--- config.mk ---
export PLATFORM = asap7
export DESIGN_NAME = phase_error_detector
export DESIGN_NICKNAME = d
export VERILOG_FILES = /design/src/rtl/phase_error_detector.sv
export SDC_FILE = /design/constraint.sdc
export NUM_CORES = 1
export LEC_CHECK = 0
export BUFFER_PORTS_ARGS = -buffer_cell BUFx2_ASAP7_75t_R
export CELL_PAD_IN_SITES_DETAIL_PLACEMENT = 1
export CELL_PAD_IN_SITES_GLOBAL_PLACEMENT = 2
export CORE_ASPECT_RATIO = 0.6
export CORE_UTILIZATION = 37
export CORNER = TC
export DETAILED_ROUTE_END_ITERATION = 10
export GPL_ROUTABILITY_DRIVEN = 0
export HOLD_SLACK_MARGIN = 8.0
export PLACE_DENSITY_LB_ADDON = 0.1
export SETUP_SLACK_MARGIN = 15.0
export SYNTH_ARGS = -nofsm -noshare
export SYNTH_HDL_FRONTEND = slang
export SYNTH_SLANG_ARGS = --single-unit
--- constraint.sdc ---
# times in ps, capacitances in fF
create_clock -name gen_clk_i -period 440 [get_ports gen_clk_i]
set_input_delay 22 -clock gen_clk_i [delete_from_list [all_inputs] [get_ports gen_clk_i]]
set_output_delay 22 -clock gen_clk_i [all_outputs]
set_load 2 [all_outputs]
--- src/rtl/phase_error_detector.sv ---
// ============================================================================
// Module   : phase_error_detector
// Purpose  : Counter-based ref/feedback phase detector for the ADPLL loop
//            filter. Optional lock detector enabled by PED_LOCK_DETECT_EN.
// Revision : 1.0 - initial release
// ============================================================================
`default_nettype none

module phase_error_detector #(
   parameter int ERROR_WIDTH = 8,
   parameter int LOCK_TOL    = 2,
   parameter int LOCK_COUNT  = 16
) (
   input  logic                          gen_clk_i,
   input  logic                          reset_n_i,
   input  logic                          ref_i,
   input  logic                          fb_i,
   output logic signed [ERROR_WIDTH-1:0] error_o,
   output logic                          error_valid_o,
   output logic                          lock_o
);

   localparam int CW = ERROR_WIDTH - 1;

   localparam logic        [CW-1:0]          c_MAXE     = {CW{1'b1}};
   localparam logic signed [ERROR_WIDTH-1:0] c_ZERO     = '0;
   localparam logic signed [ERROR_WIDTH-1:0] c_POS_MAX  = {1'b0, c_MAXE};
   localparam logic signed [ERROR_WIDTH-1:0] c_NEG_MAX  = c_ZERO - c_POS_MAX;

   typedef enum logic [2:0] {
      S_IDLE     = 3'd0,
      S_REF_LEAD = 3'd1,
      S_FB_LEAD  = 3'd2,
      S_SLIP_REF = 3'd3,
      S_SLIP_FB  = 3'd4
   } state_t;

   logic ref_s1_q, ref_s2_q, ref_prev_q, ref_p_q;
   logic fb_s1_q,  fb_s2_q,  fb_prev_q,  fb_p_q;

   state_t                          state_q, state_d;
   logic        [CW-1:0]            cnt_q, cnt_d;
   logic        [CW-1:0]            cnt_inc;
   logic signed [ERROR_WIDTH-1:0]   mag;
   logic                            emit;
   logic signed [ERROR_WIDTH-1:0]   emit_val;
   logic signed [ERROR_WIDTH-1:0]   error_q, error_d;
   logic                            valid_q;

   // Edge pulses are registered so the FSM sees them 3 cycles after the input edge.
   always_ff @(posedge gen_clk_i) begin
      if (!reset_n_i) begin
         ref_s1_q   <= 1'b0;
         ref_s2_q   <= 1'b0;
         ref_prev_q <= 1'b0;
         ref_p_q    <= 1'b0;
         fb_s1_q    <= 1'b0;
         fb_s2_q    <= 1'b0;
         fb_prev_q  <= 1'b0;
         fb_p_q     <= 1'b0;
      end else begin
         ref_s1_q   <= ref_i;
         ref_s2_q   <= ref_s1_q;
         ref_prev_q <= ref_s2_q;
         ref_p_q    <= ref_s2_q & ~ref_prev_q;
         fb_s1_q    <= fb_i;
         fb_s2_q    <= fb_s1_q;
         fb_prev_q  <= fb_s2_q;
         fb_p_q     <= fb_s2_q & ~fb_prev_q;
      end
   end

   assign cnt_inc = cnt_q + 1'b1;
   assign mag     = {1'b0, cnt_inc};

   always_comb begin
      state_d  = state_q;
      cnt_d    = cnt_q;
      emit     = 1'b0;
      emit_val = c_ZERO;
      unique case (state_q)
         S_IDLE: begin
            cnt_d = '0;
            if (ref_p_q && fb_p_q) begin
               emit = 1'b1;
            end else if (ref_p_q) begin
               state_d = S_REF_LEAD;
            end else if (fb_p_q) begin
               state_d = S_FB_LEAD;
            end
         end
         S_REF_LEAD: begin
            if (fb_p_q) begin
               // A coincident ref edge immediately opens the next measurement.
               emit     = 1'b1;
               emit_val = mag;
               cnt_d    = '0;
               state_d  = ref_p_q ? S_REF_LEAD : S_IDLE;
            end else if (ref_p_q) begin
               emit     = 1'b1;
               emit_val = c_POS_MAX;
               cnt_d    = '0;
            end else if (cnt_inc == c_MAXE) begin
               emit     = 1'b1;
               emit_val = c_POS_MAX;
               cnt_d    = '0;
               state_d  = S_SLIP_REF;
            end else begin
               cnt_d = cnt_inc;
            end
         end
         S_FB_LEAD: begin
            if (ref_p_q) begin
               emit     = 1'b1;
               emit_val = c_ZERO - mag;
               cnt_d    = '0;
               state_d  = fb_p_q ? S_FB_LEAD : S_IDLE;
            end else if (fb_p_q) begin
               emit     = 1'b1;
               emit_val = c_NEG_MAX;
               cnt_d    = '0;
            end else if (cnt_inc == c_MAXE) begin
               emit     = 1'b1;
               emit_val = c_NEG_MAX;
               cnt_d    = '0;
               state_d  = S_SLIP_FB;
            end else begin
               cnt_d = cnt_inc;
            end
         end
         S_SLIP_REF: begin
            cnt_d = '0;
            if (fb_p_q) begin
               state_d = S_IDLE;
            end
         end
         S_SLIP_FB: begin
            cnt_d = '0;
            if (ref_p_q) begin
               state_d = S_IDLE;
            end
         end
         default: begin
            state_d = S_IDLE;
            cnt_d   = '0;
         end
      endcase
   end

   assign error_d = emit ? emit_val : error_q;

   always_ff @(posedge gen_clk_i) begin
      if (!reset_n_i) begin
         state_q <= S_IDLE;
         cnt_q   <= '0;
         error_q <= c_ZERO;
         valid_q <= 1'b0;
      end else begin
         state_q <= state_d;
         cnt_q   <= cnt_d;
         error_q <= error_d;
         valid_q <= emit;
      end
   end

   assign error_o       = error_q;
   assign error_valid_o = valid_q;

`ifdef PED_LOCK_DETECT_EN
   localparam logic signed [ERROR_WIDTH-1:0] c_TOL_POS = ERROR_WIDTH'(LOCK_TOL);
   localparam logic signed [ERROR_WIDTH-1:0] c_TOL_NEG = c_ZERO - c_TOL_POS;
   localparam logic        [7:0]             c_LOCK_N  = 8'(LOCK_COUNT);

   logic [7:0] lock_cnt_q, lock_cnt_d;
   logic       lock_q;
   logic       in_lock;

   // Slips and timeouts emit +/-MAXE; excluding those values makes them always clear lock.
   assign in_lock = (emit_val >= c_TOL_NEG) && (emit_val <= c_TOL_POS) &&
                    (emit_val != c_POS_MAX) && (emit_val != c_NEG_MAX);

   always_comb begin
      lock_cnt_d = lock_cnt_q;
      if (emit) begin
         if (!in_lock) begin
            lock_cnt_d = '0;
         end else if (lock_cnt_q != c_LOCK_N) begin
            lock_cnt_d = lock_cnt_q + 8'd1;
         end
      end
   end

   always_ff @(posedge gen_clk_i) begin
      if (!reset_n_i) begin
         lock_cnt_q <= '0;
         lock_q     <= 1'b0;
      end else begin
         lock_cnt_q <= lock_cnt_d;
         lock_q     <= (lock_cnt_d == c_LOCK_N);
      end
   end

   assign lock_o = lock_q;
`else
   assign lock_o = 1'b0;
`endif

endmodule

`default_nettype wire

--- asap7_excerpts/config.mk ---
# Excerpt of asap7/config.mk
# A value set with ?= is a default, which the design's own settings replace.
export DONT_USE_CELLS          = *x1p*_ASAP7* *xp*_ASAP7*
export DONT_USE_CELLS          += SDF* ICG*
export PLACE_DENSITY ?= 0.60
export MIN_ROUTING_LAYER       ?= M2
export MIN_CLK_ROUTING_LAYER   ?= M4
export MAX_ROUTING_LAYER       ?= M7
--- asap7_excerpts/tech.lef ---
# Excerpt of asap7/lef/asap7_tech_1x_201209.lef
LAYER M1
  TYPE ROUTING ;
  DIRECTION VERTICAL ;
  PITCH 0.036 ;
  WIDTH 0.018 ;
END M1
LAYER M2
  TYPE ROUTING ;
  DIRECTION HORIZONTAL ;
  WIDTH 0.018 ;
  PITCH 0.045 0.036 ;
END M2
LAYER M3
  TYPE ROUTING ;
  DIRECTION VERTICAL ;
  PITCH 0.036 ;
  WIDTH 0.018 ;
END M3
LAYER M4
  TYPE ROUTING ;
  DIRECTION HORIZONTAL ;
  PITCH 0.048 ;
  WIDTH 0.024 ;
END M4
LAYER M5
  TYPE ROUTING ;
  DIRECTION VERTICAL ;
  PITCH 0.048 ;
  WIDTH 0.024 ;
END M5
LAYER M6
  TYPE ROUTING ;
  DIRECTION HORIZONTAL ;
  PITCH 0.064 ;
  WIDTH 0.032 ;
END M6
LAYER M7
  TYPE ROUTING ;
  DIRECTION VERTICAL ;
  PITCH 0.064 ;
  WIDTH 0.032 ;
  TYPE ROUTING ;
  DIRECTION VERTICAL ;
END M7
# Excerpt of asap7/lef/asap7sc7p5t_28_R_1x_220121a.lef
SITE asap7sc7p5t
  CLASS CORE ;
  SIZE 0.054 BY 0.270 ;
END asap7sc7p5t
--- asap7_excerpts/setRC.tcl ---
# Excerpt of asap7/setRC.tcl
# kohm/um and fF/um, for estimates until the routed wires are extracted.
set_layer_rc -layer M2 -resistance 4.62311E-02 -capacitance 1.84542E-01
set_layer_rc -layer M3 -resistance 3.63251E-02 -capacitance 1.53955E-01
set_layer_rc -layer M4 -resistance 2.03083E-02 -capacitance 1.89434E-01
set_layer_rc -layer M5 -resistance 1.93005E-02 -capacitance 1.71593E-01
set_layer_rc -layer M6 -resistance 1.18619E-02 -capacitance 1.76146E-01
set_layer_rc -layer M7 -resistance 1.25311E-02 -capacitance 1.47030E-01
set_wire_rc -signal -resistance 3.23151E-02 -capacitance 1.73323E-01
set_wire_rc -clock -resistance 5.13971E-02 -capacitance 1.44549E-01
--- asap7_excerpts/cells.lib ---
/* Excerpt of the cell library that the flow read, with its values unchanged. It holds, for a
   selection of cell families, the type with the most instances after synthesis of the first run. It
   also covers part of the worst setup path after synthesis of the first run. Some of that path's
   arcs have their delay table, with only the index points near the path's slews and loads. Of an
   arc's conditions, only those that set its delay on the path are kept. Units and nominal
   conditions, the same in each file, are given once. Other cells, attributes and tables are
   omitted. */
/* asap7/lib/NLDM/asap7sc7p5t_AO_RVT_TT_nldm_211120.lib.gz */
library (asap7sc7p5t_AO_RVT_TT_nldm_211120) {
  delay_model : table_lookup;
  capacitive_load_unit (1,ff);
  leakage_power_unit : "1pW";
  time_unit : "1ps";
  voltage_unit : "1V";
  nom_temperature : 25;
  nom_voltage : 0.7;
  operating_conditions (PVT_0P7V_25C) {
    process : 1;
    temperature : 25;
    voltage : 0.7;
  }
  lu_table_template (delay_template_7x7_x1) {
    variable_1 : input_net_transition;
    variable_2 : total_output_net_capacitance;
  }
  cell (AO21x1_ASAP7_75t_R) {
    area : 0.08748;
    leakage_power () {
      value : 121.333;
    }
    pin (Y) {
      direction : output;
      function : "(A1 * A2) + (B)";
    }
    pin (A1) {
      direction : input;
      capacitance : 0.556025;
      rise_capacitance : 0.556025;
      fall_capacitance : 0.547479;
    }
    pin (A2) {
      direction : input;
      capacitance : 0.57002;
      rise_capacitance : 0.57002;
      fall_capacitance : 0.56961;
    }
    pin (B) {
      direction : input;
      capacitance : 0.570737;
      rise_capacitance : 0.56451;
      fall_capacitance : 0.570737;
    }
  }
  cell (AO21x2_ASAP7_75t_R) {
    area : 0.10206;
    pin (Y) {
      direction : output;
      function : "(A1 * A2) + (B)";
      timing () {
        related_pin : "A1";
        timing_sense : positive_unate;
        timing_type : combinational;
        cell_fall (delay_template_7x7_x1) {
          index_1 ("20, 40");
          index_2 ("1.44, 2.88");
          values ( \
            "28.9825, 32.4551", \
            "35.1656, 38.66" \
          );
        }
      }
    }
    pin (A1) {
      direction : input;
      capacitance : 0.556339;
      rise_capacitance : 0.556339;
      fall_capacitance : 0.548766;
    }
    pin (A2) {
      direction : input;
      capacitance : 0.5718;
      rise_capacitance : 0.5718;
      fall_capacitance : 0.571398;
    }
    pin (B) {
      direction : input;
      capacitance : 0.572446;
      rise_capacitance : 0.565206;
      fall_capacitance : 0.572446;
    }
  }
  cell (AO222x2_ASAP7_75t_R) {
    area : 0.17496;
    pin (Y) {
      direction : output;
      function : "(A1 * A2) + (B1 * B2) + (C1 * C2)";
      timing () {
        related_pin : "A1";
        timing_sense : positive_unate;
        timing_type : combinational;
        when : "(A2 * B1 * !B2 * C1 * !C2)";
        cell_fall (delay_template_7x7_x1) {
          index_1 ("5, 10, 20, 40");
          index_2 ("1.44, 2.88");
          values ( \
            "42.4244, 46.8176", \
            "43.6523, 48.054", \
            "45.7045, 50.0894", \
            "49.585, 53.9854" \
          );
        }
      }
    }
    pin (A1) {
      direction : input;
      capacitance : 0.547959;
      rise_capacitance : 0.540763;
      fall_capacitance : 0.547959;
    }
    pin (A2) {
      direction : input;
      capacitance : 0.514666;
      rise_capacitance : 0.51466;
      fall_capacitance : 0.514666;
    }
    pin (B1) {
      direction : input;
      capacitance : 0.544398;
      rise_capacitance : 0.537763;
      fall_capacitance : 0.544398;
    }
    pin (B2) {
      direction : input;
      capacitance : 0.499046;
      rise_capacitance : 0.499046;
      fall_capacitance : 0.497786;
    }
    pin (C1) {
      direction : input;
      capacitance : 0.589144;
      rise_capacitance : 0.589144;
      fall_capacitance : 0.588244;
    }
    pin (C2) {
      direction : input;
      capacitance : 0.545787;
      rise_capacitance : 0.545787;
      fall_capacitance : 0.538596;
    }
  }
}
/* asap7/lib/NLDM/asap7sc7p5t_INVBUF_RVT_TT_nldm_220122.lib.gz */
library (asap7sc7p5t_INVBUF_RVT_TT_nldm_211120) {
  lu_table_template (delay_template_7x7_x1) {
    variable_1 : input_net_transition;
    variable_2 : total_output_net_capacitance;
  }
  cell (BUFx6f_ASAP7_75t_R) {
    area : 0.1458;
    pin (Y) {
      direction : output;
      function : "A";
      timing () {
        related_pin : "A";
        timing_sense : positive_unate;
        timing_type : combinational;
        cell_fall (delay_template_7x7_x1) {
          index_1 ("20, 40");
          index_2 ("2.88, 5.76");
          values ( \
            "21.2604, 23.4789", \
            "27.2737, 29.6023" \
          );
        }
      }
    }
    pin (A) {
      direction : input;
      capacitance : 1.20287;
      rise_capacitance : 1.20169;
      fall_capacitance : 1.20287;
    }
  }
  cell (INVx1_ASAP7_75t_R) {
    area : 0.04374;
    leakage_power () {
      value : 51.1588;
    }
    pin (Y) {
      direction : output;
      function : "!A";
    }
    pin (A) {
      direction : input;
      capacitance : 0.619928;
      rise_capacitance : 0.619928;
      fall_capacitance : 0.619647;
    }
  }
}
/* asap7/lib/NLDM/asap7sc7p5t_OA_RVT_TT_nldm_211120.lib.gz */
library (asap7sc7p5t_OA_RVT_TT_nldm_211120) {
  lu_table_template (delay_template_7x7_x1) {
    variable_1 : input_net_transition;
    variable_2 : total_output_net_capacitance;
  }
  cell (OA211x2_ASAP7_75t_R) {
    area : 0.11664;
    pin (Y) {
      direction : output;
      function : "(A1 * B * C) + (A2 * B * C)";
      timing () {
        related_pin : "B";
        timing_sense : positive_unate;
        timing_type : combinational;
        when : "(A1 * A2 * C)";
        cell_fall (delay_template_7x7_x1) {
          index_1 ("5, 10, 20");
          index_2 ("1.44, 2.88, 5.76");
          values ( \
            "35.09, 39.0991, 45.5272", \
            "36.8354, 40.8781, 47.2683", \
            "40.1358, 44.159, 50.5925" \
          );
        }
      }
    }
    pin (A1) {
      direction : input;
      capacitance : 0.488092;
      rise_capacitance : 0.483123;
      fall_capacitance : 0.488092;
    }
    pin (A2) {
      direction : input;
      capacitance : 0.516908;
      rise_capacitance : 0.516651;
      fall_capacitance : 0.516908;
    }
    pin (B) {
      direction : input;
      capacitance : 0.393812;
      rise_capacitance : 0.393812;
      fall_capacitance : 0.387549;
    }
    pin (C) {
      direction : input;
      capacitance : 0.404454;
      rise_capacitance : 0.404454;
      fall_capacitance : 0.395856;
    }
  }
}
/* asap7/lib/NLDM/asap7sc7p5t_SEQ_RVT_TT_nldm_220123.lib */
library (asap7sc7p5t_SEQ_RVT_TT_nldm_220123) {
  lu_table_template (delay_template_7x7) {
    variable_1 : input_net_transition;
    variable_2 : total_output_net_capacitance;
  }
  cell (DFFHQNx1_ASAP7_75t_R) {
    area : 0.2916;
    leakage_power () {
      value : 229.737;
    }
    pin (QN) {
      direction : output;
      function : "IQN";
      timing () {
        related_pin : "CLK";
        timing_sense : non_unate;
        timing_type : rising_edge;
        cell_fall (delay_template_7x7) {
          index_1 ("5, 10");
          index_2 ("0.72, 1.44");
          values ( \
            "45.3965, 50.6291", \
            "47.1353, 52.3665" \
          );
        }
      }
    }
    pin (CLK) {
      direction : input;
      capacitance : 0.474736;
      rise_capacitance : 0.474467;
      fall_capacitance : 0.474736;
    }
    pin (D) {
      direction : input;
      capacitance : 0.558822;
      rise_capacitance : 0.558822;
      fall_capacitance : 0.555706;
    }
    ff (IQN,IQNN) {
      clocked_on : "CLK";
      next_state : "!D";
    }
  }
}
/* asap7/lib/NLDM/asap7sc7p5t_SIMPLE_RVT_TT_nldm_211120.lib.gz */
library (asap7sc7p5t_SIMPLE_RVT_TT_nldm_211120) {
  lu_table_template (delay_template_7x7_x1) {
    variable_1 : input_net_transition;
    variable_2 : total_output_net_capacitance;
  }
  cell (AND2x2_ASAP7_75t_R) {
    area : 0.08748;
    leakage_power () {
      value : 149.786;
    }
    pin (Y) {
      direction : output;
      function : "(A * B)";
    }
    pin (A) {
      direction : input;
      capacitance : 0.483326;
      rise_capacitance : 0.483326;
      fall_capacitance : 0.470103;
    }
    pin (B) {
      direction : input;
      capacitance : 0.526322;
      rise_capacitance : 0.526025;
      fall_capacitance : 0.526322;
    }
  }
  cell (OR4x1_ASAP7_75t_R) {
    area : 0.10206;
    pin (Y) {
      direction : output;
      function : "(A) + (B) + (C) + (D)";
      timing () {
        related_pin : "C";
        timing_sense : positive_unate;
        timing_type : combinational;
        cell_fall (delay_template_7x7_x1) {
          index_1 ("10, 20, 40");
          index_2 ("0.72, 1.44");
          values ( \
            "37.0221, 41.0928", \
            "39.0437, 43.1296", \
            "42.902, 46.9748" \
          );
        }
      }
    }
    pin (A) {
      direction : input;
      capacitance : 0.596175;
      rise_capacitance : 0.596175;
      fall_capacitance : 0.592498;
    }
    pin (B) {
      direction : input;
      capacitance : 0.551855;
      rise_capacitance : 0.541074;
      fall_capacitance : 0.551855;
    }
    pin (C) {
      direction : input;
      capacitance : 0.547777;
      rise_capacitance : 0.537029;
      fall_capacitance : 0.547777;
    }
    pin (D) {
      direction : input;
      capacitance : 0.567232;
      rise_capacitance : 0.554792;
      fall_capacitance : 0.567232;
    }
  }
  cell (OR4x2_ASAP7_75t_R) {
    area : 0.11664;
    pin (Y) {
      direction : output;
      function : "(A) + (B) + (C) + (D)";
      timing () {
        related_pin : "D";
        timing_sense : positive_unate;
        timing_type : combinational;
        cell_fall (delay_template_7x7_x1) {
          index_1 ("10, 20");
          index_2 ("1.44, 2.88, 5.76, 11.52");
          values ( \
            "46.4845, 51.2015, 58.6112, 70.5957", \
            "48.3462, 53.0483, 60.4721, 72.4576" \
          );
        }
      }
    }
    pin (A) {
      direction : input;
      capacitance : 0.594252;
      rise_capacitance : 0.594252;
      fall_capacitance : 0.593237;
    }
    pin (B) {
      direction : input;
      capacitance : 0.551577;
      rise_capacitance : 0.539858;
      fall_capacitance : 0.551577;
    }
    pin (C) {
      direction : input;
      capacitance : 0.548324;
      rise_capacitance : 0.536945;
      fall_capacitance : 0.548324;
    }
    pin (D) {
      direction : input;
      capacitance : 0.565738;
      rise_capacitance : 0.553435;
      fall_capacitance : 0.565738;
    }
  }
}
Yosys cells after proc, flatten, opt, wreduce, memory -nomap -nowiden. Index checks and enable logic that the tools add are counted.

Add/sub/neg operators: 2. Eq/ne operators: 13. Multiplexer cells: 34. Bitwise operators: 4. Reductions and logical operators: 3.

Operators with widths (count): 7-bit two-way mux (8); 3-bit two-way mux (11); 8-bit two-way mux (3); 8-bit case mux with 2 select lines (1); 3-bit inequality test (second input constant) (5); 3-bit case mux with 5 select lines (1); 7-bit case mux with 2 select lines (1); 8-bit AND reduction (1); 1-bit by 7-bit subtractor with 8-bit output (first input constant) (1); 7-bit by 1-bit adder with 7-bit output (second input constant) (1); 7-bit == test (second input constant) (1); 1-bit two-way mux (7); 3-bit by 2-bit == test with 1-bit output (second input constant) (2); 2-bit inequality test (second input constant) (3); 3-bit by 1-bit == test with 1-bit output (second input constant) (1); 3-bit == test (second input constant) (1); 3-bit zero test (1); 1-bit case mux with 3 select lines (1); 1-bit bitwise AND (2); 2-bit two-way mux (1); 1-bit inverter (2); 1-bit logical AND (1).

Register bits: 27. Input bits: 4. Output and inout port bits: 10. Logic and storage cells: 68.

Longest topological paths before layout. Gate-level depths: netlist of the first run.

Depth in word-level cells: 6. Mapped depth: 6. Mapped depth without buffers: 5.

Worst setup path after synthesis of the first run. No wires, ideal clock.

Kind: flip-flop to flip-flop. From: register cnt_q[4]. To: register error_q[6] (netlist: error_o[6]). Library setup time: 6.8 ps. Arrival: 278.6 ps. Required time: 433.2 ps. Slack: 154.6 ps. Stages on the path, launching flop included: 7. Buffers on the path: 1. Period minus slack after synthesis: 285.4 ps. Path through: DFFHQNx1 > BUFx6f > OR4x1 > OR4x2 > AO21x2 > AO222x2 > OA211x2.

Word-level cells in the longest chain between the ends: 6. Elaborated cells on any way between the ends: 14. Classes of those cells: 2 x add/sub; 1 x eq/ne; 11 x mux.

Ends and longest elaborated chain: start: declaration (line 42) `logic [CW-1:0] cnt_q, cnt_d;`; start signal: assignment (line 160) `cnt_q <= cnt_d;`; 7-bit by 1-bit adder with 7-bit output * (line 73) `assign cnt_inc = cnt_q + 1'b1;`; parallel branches: the longest is 5 deep, another holds 1-bit by 7-bit subtractor with 8-bit output; end signal: assignment (line 156) `error_q <= c_ZERO;`; end signal: assignment (line 161) `error_q <= error_d;`; end: declaration (line 47) `logic signed [ERROR_WIDTH-1:0] error_q, error_d;`.

Mark *: on every way between the ends. A chain may end at the register's enable or synchronous reset.

Worst setup path in the final report of the first run. Same ends and word-level chain as after synthesis.

The excerpt's cells in the synthesized netlist of the first run.
Cells by type: DFFHQNx1 (count 27, area 7.873 um^2); INVx1 (count 20, area 0.875 um^2); AND2x2 (count 15, area 1.312 um^2); AO21x1 (count 8, area 0.700 um^2); OA211x2 (count 5, area 0.583 um^2); OR4x1 (count 3, area 0.306 um^2); BUFx6f (count 2, area 0.292 um^2); AO222x2 (count 1, area 0.175 um^2); OR4x2 (count 1, area 0.117 um^2); AO21x2 (count 1, area 0.102 um^2); other types (26) (count 78, area 8.252 um^2); total (count 161, area 20.587 um^2).

Cell delays on the worst setup path before layout of the first run. No wires, ideal clock.

Kind: flip-flop to flip-flop. Clock arrival at the launching flip-flop: 0.0 ps.

Arcs: DFFHQNx1 (arc CLK->QN, edges rise->fall, slew at the input 0.0 ps, fanout 1, load 1.20 fF, cell delay 47.2 ps); BUFx6f (arc A->Y, edges fall->fall, slew at the input 22.9 ps, fanout 8, load 5.56 fF, cell delay 24.2 ps); OR4x1 (arc C->Y, edges fall->fall, slew at the input 11.3 ps, fanout 2, load 1.12 fF, cell delay 39.5 ps); OR4x2 (arc D->Y, edges fall->fall, slew at the input 17.3 ps, fanout 6, load 4.63 fF, cell delay 57.1 ps); AO21x2 (arc A1->Y, edges fall->fall, slew at the input 28.7 ps, fanout 4, load 2.47 fF, cell delay 34.2 ps); AO222x2 (arc A1->Y, edges fall->fall, slew at the input 15.0 ps, fanout 1, load 0.39 fF, cell delay 41.5 ps); OA211x2 (arc B->Y, edges fall->fall, slew at the input 12.0 ps, fanout 1, load 0.56 fF, cell delay 35.0 ps).

Arrival: 278.6 ps. Required time: 433.2 ps. Slack: 154.6 ps.

==> summary.md, run 1 <==
| Metric | Value |
|---|---|
| I/O pins | 14 |
| DRC violations left | 0 |
| Synth top area share | 0.382 |
| Clock sink total | 27 |
| Crit path time final | 306 ps |
| Cts hold-fix bufs | 5 |
| Most frequent cells in the layout | 27 x DFFHQNx1, 20 x INVx1, 20 x BUFx2 |
| Initial Util | 0.380 |
| Setup-failing EPs final | 0 |
| Cts repair resizes | 0 |
| Syn. warnings | 1 |
| Max Freq | 3270 MHz |
| Cells after synthesis | 161 |
| Crit. End Element | flop |
| Rel. slew slack | 0.664 |
| Synth Flop Type | DFFHQNx1 |
| Ant diodes | 0 |
| Footprint of the multi-input gates | 10.8 um^2 |
| Number of buffers added for setup after CTS | 0 |
| Nets | 176 |
| Port buffer count | 12 |
| Area leader, netlist | DFFHQNx1 |
| Setup TNS | 0 ps |
| # fillers | 361 |
| Area contributors post-synth | DFFHQNx1 38%, AND2x2 6.4%, INVx1 4.2%, AO221x1 3.5%, AO21x1 3.4% |
| Grt total ovfl | 0 |
| CTS Root Cell | BUFx2 |
| Die X-Extent | 11.6 um |
| Hpwl dp | 296 um |
| #FFs+latches synth | 27 |
| Final ANT Viol Nets | 0 |
| Power per cell area | 8560 mW/mm^2 |
| Area of the mapped netlist | 20.6 um^2 |
| CTS clock-pin slew for the worst setup and hold paths | 49 ps |
| Async SR Flop Fraction | 0 |
| CTS Buf Count | 3 |
| Yosys cell types | 36 |
| Clk Latency, worst-skew pair | 54 ps |
| Fin. Hold Viols | 0 |
| Worst VDD drop | 3.22 mV |
| Slew @ Worst Pin | 107 ps |
| First-pass DRT Iterations | 3 |
| Vias in the first global route | 1294 |
| Via count of the routed design | 1419 |
| Crit path DAT | 363 ps |
| Area grow syn2layout | 10.3% |
| Hold crit path type | in -> reg |
| Cell Count Post-Placement | 204 |
| Register area share after synthesis | 0.382 |
| Wire length of the first global-routing pass | 659 um |
| FF-to-FF path depth | 5 |
| Leakage | 21.2 nW |
| Final period utilization | 0.695 |
| Share of cells above drive strength 1 | 0.345 |
| Final Max Slew Viols | 0 |
| Unrepaired setup endpoints after global routing | false |
| Final WL | 405 um |
| Status | complete, no violations |
| 1st-iter DRT viols | 54 |
| Vias/cell | 6.66 |
| Placement Setup Slack | 139 ps |
| Number of cell rows | 21 |
| CTS tree | built |
| Critical path launch point type | flop |
| PnR worst setup slack | 134 ps |
| Max-cap violations | 0 |
| CTS H-tree lvls | 1 |
| Syn avg cell area | 0.128 um^2 |
| Power Total | 194 uW |
| Dpl cell area | 21.7 um^2 |
| Largest net degree at the start of global routing | 22 |
| Net Count, Synth | 165 |
| Max Root-Sink Buffers | 2 |
| Die area | 90.4 um^2 |
| Commonest non-fill, non-tap cell in the layout | DFFHQNx1 |
| Skew final | 5.78 ps |
| Wirelength per Cell | 1.90 um |
| Max reg flops | 8 |
| Core ar. | 54.2 um^2 |
| Hold path cells | 4 |
| Non-Filler Instances | 213 |
| CP Class | reg -> reg |
| Final Core Density | 0.419 |
| FF/Latch Area | 7.87 um^2 |
| GRT Total Usage | 0.0579 |
| Final Cell Area | 22.7 um^2 |
| Crit-path max FO | 8 |
| Worst Hold Slack | 12.2 ps |
| Die Span Y | 7.78 um |
| CP required | 498 ps |
[critical path, stage by stage (launching register included)]
cell and delay (ps):
DFFHQNx1 86, OR4x1 50, OR4x2 59, AO21x2 36
AO222x2 42, OA211x2 36
[final timing paths]
path / from / endpoint / slack [ps]
setup / recovery: cnt_q[4] / error_o[6] / 134
hold / removal: ref_i / ref_s1_q / 12
setup reg to reg: cnt_q[4] / error_o[6] / 134
hold reg to reg: ref_prev_q / ref_p_q / 46
[routing by layer]
layer | up-vias | part of all wire | track usage | wire length (um)
M1 | 575 | - | - | -
M2 | 784 | 0.51 | 0.153 | 208
M3 | 51 | 0.41 | 0.0980 | 166
M4 | 9 | 0.057 | 0.0177 | 23
M5 | 0 | 0.017 | 0.0140 | 7
M6 | 0 | 0 | 0 | 0
M7 | - | 0 | 0 | 0
[power breakdown]
part / internal [mW] / total, mW / switching, mW
Combinational: 0.0234 / 0.0509 / 0.0276
Sequential: 0.0802 / 0.0902 / 0.0100
Clock: 0.0296 / 0.0531 / 0.0236
[cells by family (layout without fill, tap and decap cells)]
kind of cell    Yosys count  after routing  share of synthesized area
compound gates           37             37                      0.212
xor+xnor                  5              5                     0.0390
fa+ha+maj                 1              1                    0.00637
buf+inv                  31             41                     0.0914
flops                    27             27                      0.382
other cells               1              1                    0.00212
simple gates             59             59                      0.266
[layout make-up]
type	instances	share of cell area
inverter	20	0.0385
clock buffer	4	0.0289
tie	1	0.00193
sequential	27	0.347
tap	42	0.0539
timing repair buffer	17	0.0546
multi-input combinational	102	0.475
[cell usage after synthesis (2+ instances only)]
library cell and instances:
AND2x2 15, AND3x1 6, AND4x1 2, AND5x1 4, AO21x1 8, AO221x1 5, AOI21x1 6, BUFx2 6
BUFx3 2, BUFx6f 2, DFFHQNx1 27, INVx1 20, NAND2x1 8, NOR2x1 8, OA211x2 5, OA21x2 4
OAI21x1 2, OR3x1 8, OR4x1 3, XNOR2x2 2, XOR2x2 3
(Power assumes the default switching activity.)
==> inputs of run 2 (changes only) <==
--- a/config.mk
+++ b/config.mk
@@ -9,7 +9,7 @@
 export CELL_PAD_IN_SITES_DETAIL_PLACEMENT = 1
 export CELL_PAD_IN_SITES_GLOBAL_PLACEMENT = 2
 export CORE_ASPECT_RATIO = 0.6
-export CORE_UTILIZATION = 37
+export CORE_UTILIZATION = 35
 export CORNER = TC
 export DETAILED_ROUTE_END_ITERATION = 10
 export GPL_ROUTABILITY_DRIVEN = 0
==> constraint.sdc (replaced) <==
# times in ps, capacitances in fF
create_clock -name gen_clk_i -period 270 [get_ports gen_clk_i]
set_input_delay 13.5 -clock gen_clk_i [delete_from_list [all_inputs] [get_ports gen_clk_i]]
set_output_delay 13.5 -clock gen_clk_i [all_outputs]
set_load 2 [all_outputs]
==> run 2 against run 1 <==
The flow now finishes with violations (setup timing). Maximum frequency grew 12%. Die area grew 4.5%. Worst hold slack improved by 9.1 ps. Sequential cell count did not move. Register-to-register slack lost 140 ps.
==> summary.md, run 2 (same netlist as run 1, synthesis figures left out) <==
| Metric | Value |
|---|---|
| Status | complete, but fails checks |
| Failing checks | setup timing |
| Critical path launch point type | flop |
| Vias/cell | 6.81 (+2.3%) |
| Hpwl dp | 349 um (+18%) |
| Initial Util | 0.369 (-0.0104) |
| 1st-iter DRT viols | 57 (+5.6%) |
| Ant diodes | 0 (unchanged) |
| Hold crit path type | in -> reg |
| Crit-path max FO | 6 (-2) |
| Nets | 200 (+14%) |
| Leakage | 25.8 nW (+22%) |
| Worst VDD drop | 3.83 mV (+19%) |
| Die X-Extent | 11.9 um (+2.3%) |
| Final Max Slew Viols | 0 (unchanged) |
| PnR worst setup slack | -3.18 ps (-137 ps) |
| Unrepaired setup endpoints after global routing | true |
| Crit path time final | 273 ps (-32.5 ps) |
| Die Span Y | 7.94 um (+2.1%) |
| Area grow syn2layout | 20.9% |
| Clock sink total | 27 (unchanged) |
| Setup TNS | -4.95 ps (-4.95 ps) |
| Commonest non-fill, non-tap cell in the layout | DFFHQNx1 |
| Share of cells above drive strength 1 | 0.436 (+0.0909) |
| CTS H-tree lvls | 1 (unchanged) |
| Core ar. | 55.7 um^2 (+2.8%) |
| CP required | 327 ps (-171 ps) |
| Skew final | 5.11 ps (-0.673 ps) |
| Slew @ Worst Pin | 72.0 ps (-35.4 ps) |
| Max-cap violations | 0 (unchanged) |
| Max Root-Sink Buffers | 2 (unchanged) |
| Die area | 94.5 um^2 (+4.5%) |
| Power per cell area | 13400 mW/mm^2 (+57%) |
| CTS clock-pin slew for the worst setup and hold paths | 49 ps (about the same) |
| I/O pins | 14 (unchanged) |
| Most frequent cells in the layout | 26 x DFFHQNx1, 23 x BUFx2, 20 x INVx1, 20 x BUFx3, 15 x AND2x2 |
| Largest net degree at the start of global routing | 17 (-23%) |
| Clk Latency, worst-skew pair | 54 ps (about the same) |
| Max Freq | 3660 MHz (+12%) |
| Rel. slew slack | 0.775 (+0.111) |
| Setup-failing EPs final | 2 (+2) |
| Number of cell rows | 21 (unchanged) |
| Grt total ovfl | 0 (unchanged) |
| Max reg flops | 8 (unchanged) |
| Final period utilization | 1.01 (+0.317) |
| # fillers | 363 (+0.55%) |
| GRT Total Usage | 0.0647 (+0.00675) |
| Wirelength per Cell | 1.97 um (+3.4%) |
| CTS Buf Count | 3 (unchanged) |
| Fin. Hold Viols | 0 (unchanged) |
| Vias in the first global route | 1464 (+13%) |
| DRC violations left | 0 (unchanged) |
| Placement Setup Slack | -0.170 ps (-139 ps) |
| Crit. End Element | flop |
| Final ANT Viol Nets | 0 (unchanged) |
| Via count of the routed design | 1615 (+14%) |
| CTS Root Cell | BUFx2 |
| First-pass DRT Iterations | 4 (+1) |
| Crit path DAT | 330 ps (-33 ps) |
| Final WL | 466 um (+15%) |
| CP Class | reg -> reg |
| CTS tree | built |
| Port buffer count | 12 (unchanged) |
| Wire length of the first global-routing pass | 733 um (+11%) |
## run 2: cell count changes in the layout (fill, tap and decap cells not counted), sizes merged
cell	previous run	this run
BUF	21	45
## run 2: final timing paths
check | start | end | slack (ps) | depth (start not counted)
min | fb_i | fb_s1_q | 21 | 5
max | cnt_q[5] | error_o[6] | -3 | 5
max reg2reg | cnt_q[5] | error_o[6] | -3 | 5
min reg2reg | fb_prev_q | fb_p_q | 50 | 1
## run 2: final cells by class
type,instances,area (um^2),share of cell area
multi-input combinational,102,10.8,0.436
sequential,27,7.89,0.317
timing repair buffer,41,3.35,0.135
tap,42,1.22,0.0492
inverter,20,0.875,0.0351
clock buffer,4,0.656,0.0264
tie,1,0.0437,0.00176
## run 2: worst max-delay path, stage by stage, from the launching register on
cell	delay (ps)
DFFHQNx1	64
OR4x1	47
OR4x2	56
AO21x2	33
AO222x2	41
OA211x2	35
## run 2: metal layers
layer  vias up  GRT usage  share of wire  wire length (um)
M1         623          -              -                 -
M2         889      0.165           0.45               209
M3          94      0.114           0.42               194
M4           9     0.0256           0.12                54
M5           0     0.0104          0.015                 7
M6           0          0              0                 0
M7           -          0              0                 0
## run 2: report_power, final
part	total, mW	internal [mW]	switching [mW]
sequential	0.136	0.131	0.00496
clock	0.0864	0.0482	0.0382
combinational	0.112	0.0515	0.0601
## run 2: through the flow
stage | utilization | instance area (um^2) | cells | hold WS (ps) | power (mW)
after floorplan | - | 20.6 | 161 | 19.5 | 0.228
after global placement | 0.417 | 23.2 | 221 | 36.0 | 0.250
after detailed placement | 0.417 | 23.2 | 221 | 36.4 | 0.250
after CTS | 0.445 | 24.8 | 237 | 17.6 | 0.335
after global routing | 0.447 | 24.9 | 237 | 17.6 | 0.343
final | 0.447 | 24.9 | 237 | 21.3 | 0.334
## run 2: timing repair
| action | 4_1_cts | 5_1_grt |
|---|---|---|
| gates resized for setup | 0 | 2 |
| endpoints found under the hold margin | 10 | 0 |
| setup buffers | 4 | 0 |
| hold buffers | 8 | 0 |
| endpoints found under the setup margin | 12 | 12 |
| pin swaps | 10 | 5 |
==> inputs of run 3 (changes only) <==
--- a/config.mk
+++ b/config.mk
@@ -9,6 +9,7 @@
 export CELL_PAD_IN_SITES_DETAIL_PLACEMENT = 1
 export CELL_PAD_IN_SITES_GLOBAL_PLACEMENT = 2
 export CORE_ASPECT_RATIO = 0.6
+export CORE_MARGIN = 2.5
 export CORE_UTILIZATION = 35
 export CORNER = TC
 export DETAILED_ROUTE_END_ITERATION = 10
==> constraint.sdc (replaced) <==
# times in ps, capacitances in fF
create_clock -name gen_clk_i -period 270 [get_ports gen_clk_i]
set_input_delay 54 -clock gen_clk_i [delete_from_list [all_inputs] [get_ports gen_clk_i]]
set_output_delay 54 -clock gen_clk_i [all_outputs]
set_load 2 [all_outputs]
==> run 3 against run 2 <==
The run still ends with setup timing unresolved. Sequential share of layout area grew 0.57 points. Worst setup slack got worse by 0.38 ps. Core utilization is 0.78 points lower. Global-route usage decreased by 3.0 points. Clock power increased by 1%. First-iteration DRC count fell by 70%. Sequential cell count did not move. Critical path type unchanged. Critical endpoint unchanged.
==> summary.md, run 3 (same netlist as run 1, synthesis figures left out) <==
| Metric | Value |
|---|---|
| I/O pins | 14 (unchanged) |
| Non-Filler Instances | 231 (-2.5%) |
| Crit. End Element | flop |
| Initial Util | 0.369 (unchanged) |
| Critical path launch point type | flop |
| Vias/cell | 6.75 (-0.90%) |
| Skew final | 5.48 ps (+0.377 ps) |
| CTS Root Cell | BUFx2 |
| Port buffer count | 12 (unchanged) |
| CTS tree | built |
| Die Span Y | 10.9 um (+38%) |
| Clk Latency, worst-skew pair | 54 ps (about the same) |
| Wirelength per Cell | 2.06 um (+4.8%) |
| Largest net degree at the start of global routing | 17 (unchanged) |
| Dpl cell area | 23.1 um^2 (-0.38%) |
| Grt total ovfl | 0 (unchanged) |
| 1st-iter DRT viols | 17 (-70%) |
| Failing checks | setup timing |
| Worst Hold Slack | 25.7 ps (+4.41 ps) |
| Area grow syn2layout | 18.8% |
| Crit path time final | 274 ps (+0.378 ps) |
| Final period utilization | 1.01 (+0.00140) |
| Fin. Hold Viols | 0 (unchanged) |
| PnR worst setup slack | -3.56 ps (-0.378 ps) |
| GRT Total Usage | 0.0345 (-0.0302) |
| CTS Buf Count | 3 (unchanged) |
| First-pass DRT Iterations | 2 (-2) |
| Vias in the first global route | 1409 (-3.8%) |
| Status | complete, but fails checks |
| Number of cell rows | 21 (unchanged) |
| Final Max Slew Viols | 0 (unchanged) |
| Nets | 194 (-3.0%) |
| Clock sink total | 27 (unchanged) |
| Die X-Extent | 14.9 um (+25%) |
| Setup TNS | -3.56 ps (+1.39 ps) |
| Most frequent cells in the layout | 26 x DFFHQNx1, 20 x INVx1, 19 x BUFx3 |
| Max reg flops | 8 (unchanged) |
| # fillers | 350 (-3.6%) |
| Share of cells above drive strength 1 | 0.413 (-0.0232) |
| Hold crit path type | in -> reg |
| Cell Count Post-Placement | 220 (-0.45%) |
| CP Class | reg -> reg |
| Max Root-Sink Buffers | 2 (unchanged) |
| Slew @ Worst Pin | 69.0 ps (-3.01 ps) |
| Ant diodes | 0 (unchanged) |
| DRC violations left | 0 (unchanged) |
| Rel. slew slack | 0.784 (+0.00941) |
| Commonest non-fill, non-tap cell in the layout | DFFHQNx1 |
| Setup-failing EPs final | 1 (-1) |
| Final Core Density | 0.439 (-0.00785) |
| Worst VDD drop | 3.94 mV (+2.9%) |
| Crit path DAT | 331 ps (about the same) |
| Core ar. | 55.7 um^2 (unchanged) |
| Leakage | 25.4 nW (-1.6%) |
| Final WL | 476 um (+2.1%) |
| Crit-path max FO | 6 (unchanged) |
| Final Cell Area | 24.5 um^2 (-1.8%) |
| CTS H-tree lvls | 1 (unchanged) |
| Max-cap violations | 0 (unchanged) |
| Unrepaired setup endpoints after global routing | true |
| Power Total | 333 uW (-0.27%) |
| Final ANT Viol Nets | 0 (unchanged) |
| Hpwl dp | 369 um (+5.7%) |
| Max Freq | 3660 MHz (-0.14%) |
| Wire length of the first global-routing pass | 739 um (+0.82%) |
| CTS clock-pin slew for the worst setup and hold paths | 51 ps (about the same) |
| Placement Setup Slack | 0.722 ps (+0.892 ps) |
| Via count of the routed design | 1560 (-3.4%) |
| CP required | 327 ps (about the same) |
| Power per cell area | 13600 mW/mm^2 (+1.5%) |
| Die area | 163 um^2 (+73%) |
## run 3: changes by cell type in the layout (fill, tap and decap cells not counted)
cell	delta
BUFx2	-6
BUFx6f	+1
NAND2x2	-1
NAND2x1	+1
BUFx3	-1
## run 3: repair_timing
item                                    CTS  global route
gates resized for setup                   1             1
pin swaps                                 9             9
endpoints found under the setup margin   12            12
endpoints found under the hold margin     0             2
setup buffers                             2             3
hold buffers                              0             2
## run 3: area by class of cell
class,count,area [um^2],area share
Tap cell,42,1.22,0.0501
Multi-Input combinational cell,102,10.8,0.441
Sequential cell,27,7.89,0.323
Timing Repair Buffer,35,2.97,0.122
Tie cell,1,0.0437,0.00179
Inverter,20,0.875,0.0358
Clock buffer,4,0.656,0.0268
## run 3: where the power goes
group	switching [mW]	total, mW	internal (mW)
sequential	0.00729	0.138	0.131
clock	0.0392	0.0874	0.0482
combinational	0.0589	0.107	0.0479
total	0.105	0.333	0.227
## run 3: path summary, 6_finish.rpt
| path | cells past startpoint | start | endpoint | slack (ps) |
|---|---|---|---|---|
| worst min register to register | 1 | ref_prev_q | ref_p_q | 44 |
| worst max-delay path | 5 | cnt_q[2] | error_o[6] | -4 |
| worst min-delay path | 3 | ref_i | ref_s1_q | 26 |
| worst max register to register | 5 | cnt_q[2] | error_o[6] | -4 |
## run 3: layer usage
layer,global-route usage,wire length (um),vias up
M7,0,0,-
M6,0,0,0
M5,0.00566,8,0
M4,0.0152,56,9
M3,0.0589,195,104
M2,0.0879,217,836
M1,-,-,611
## run 3: worst max-delay path, cell delays in order, from the launching register on
cell and delay, ps:
DFFHQNx1 64, OR4x1 45, OR4x2 54, AO21x2 35
AO222x2 43, OA211x2 36
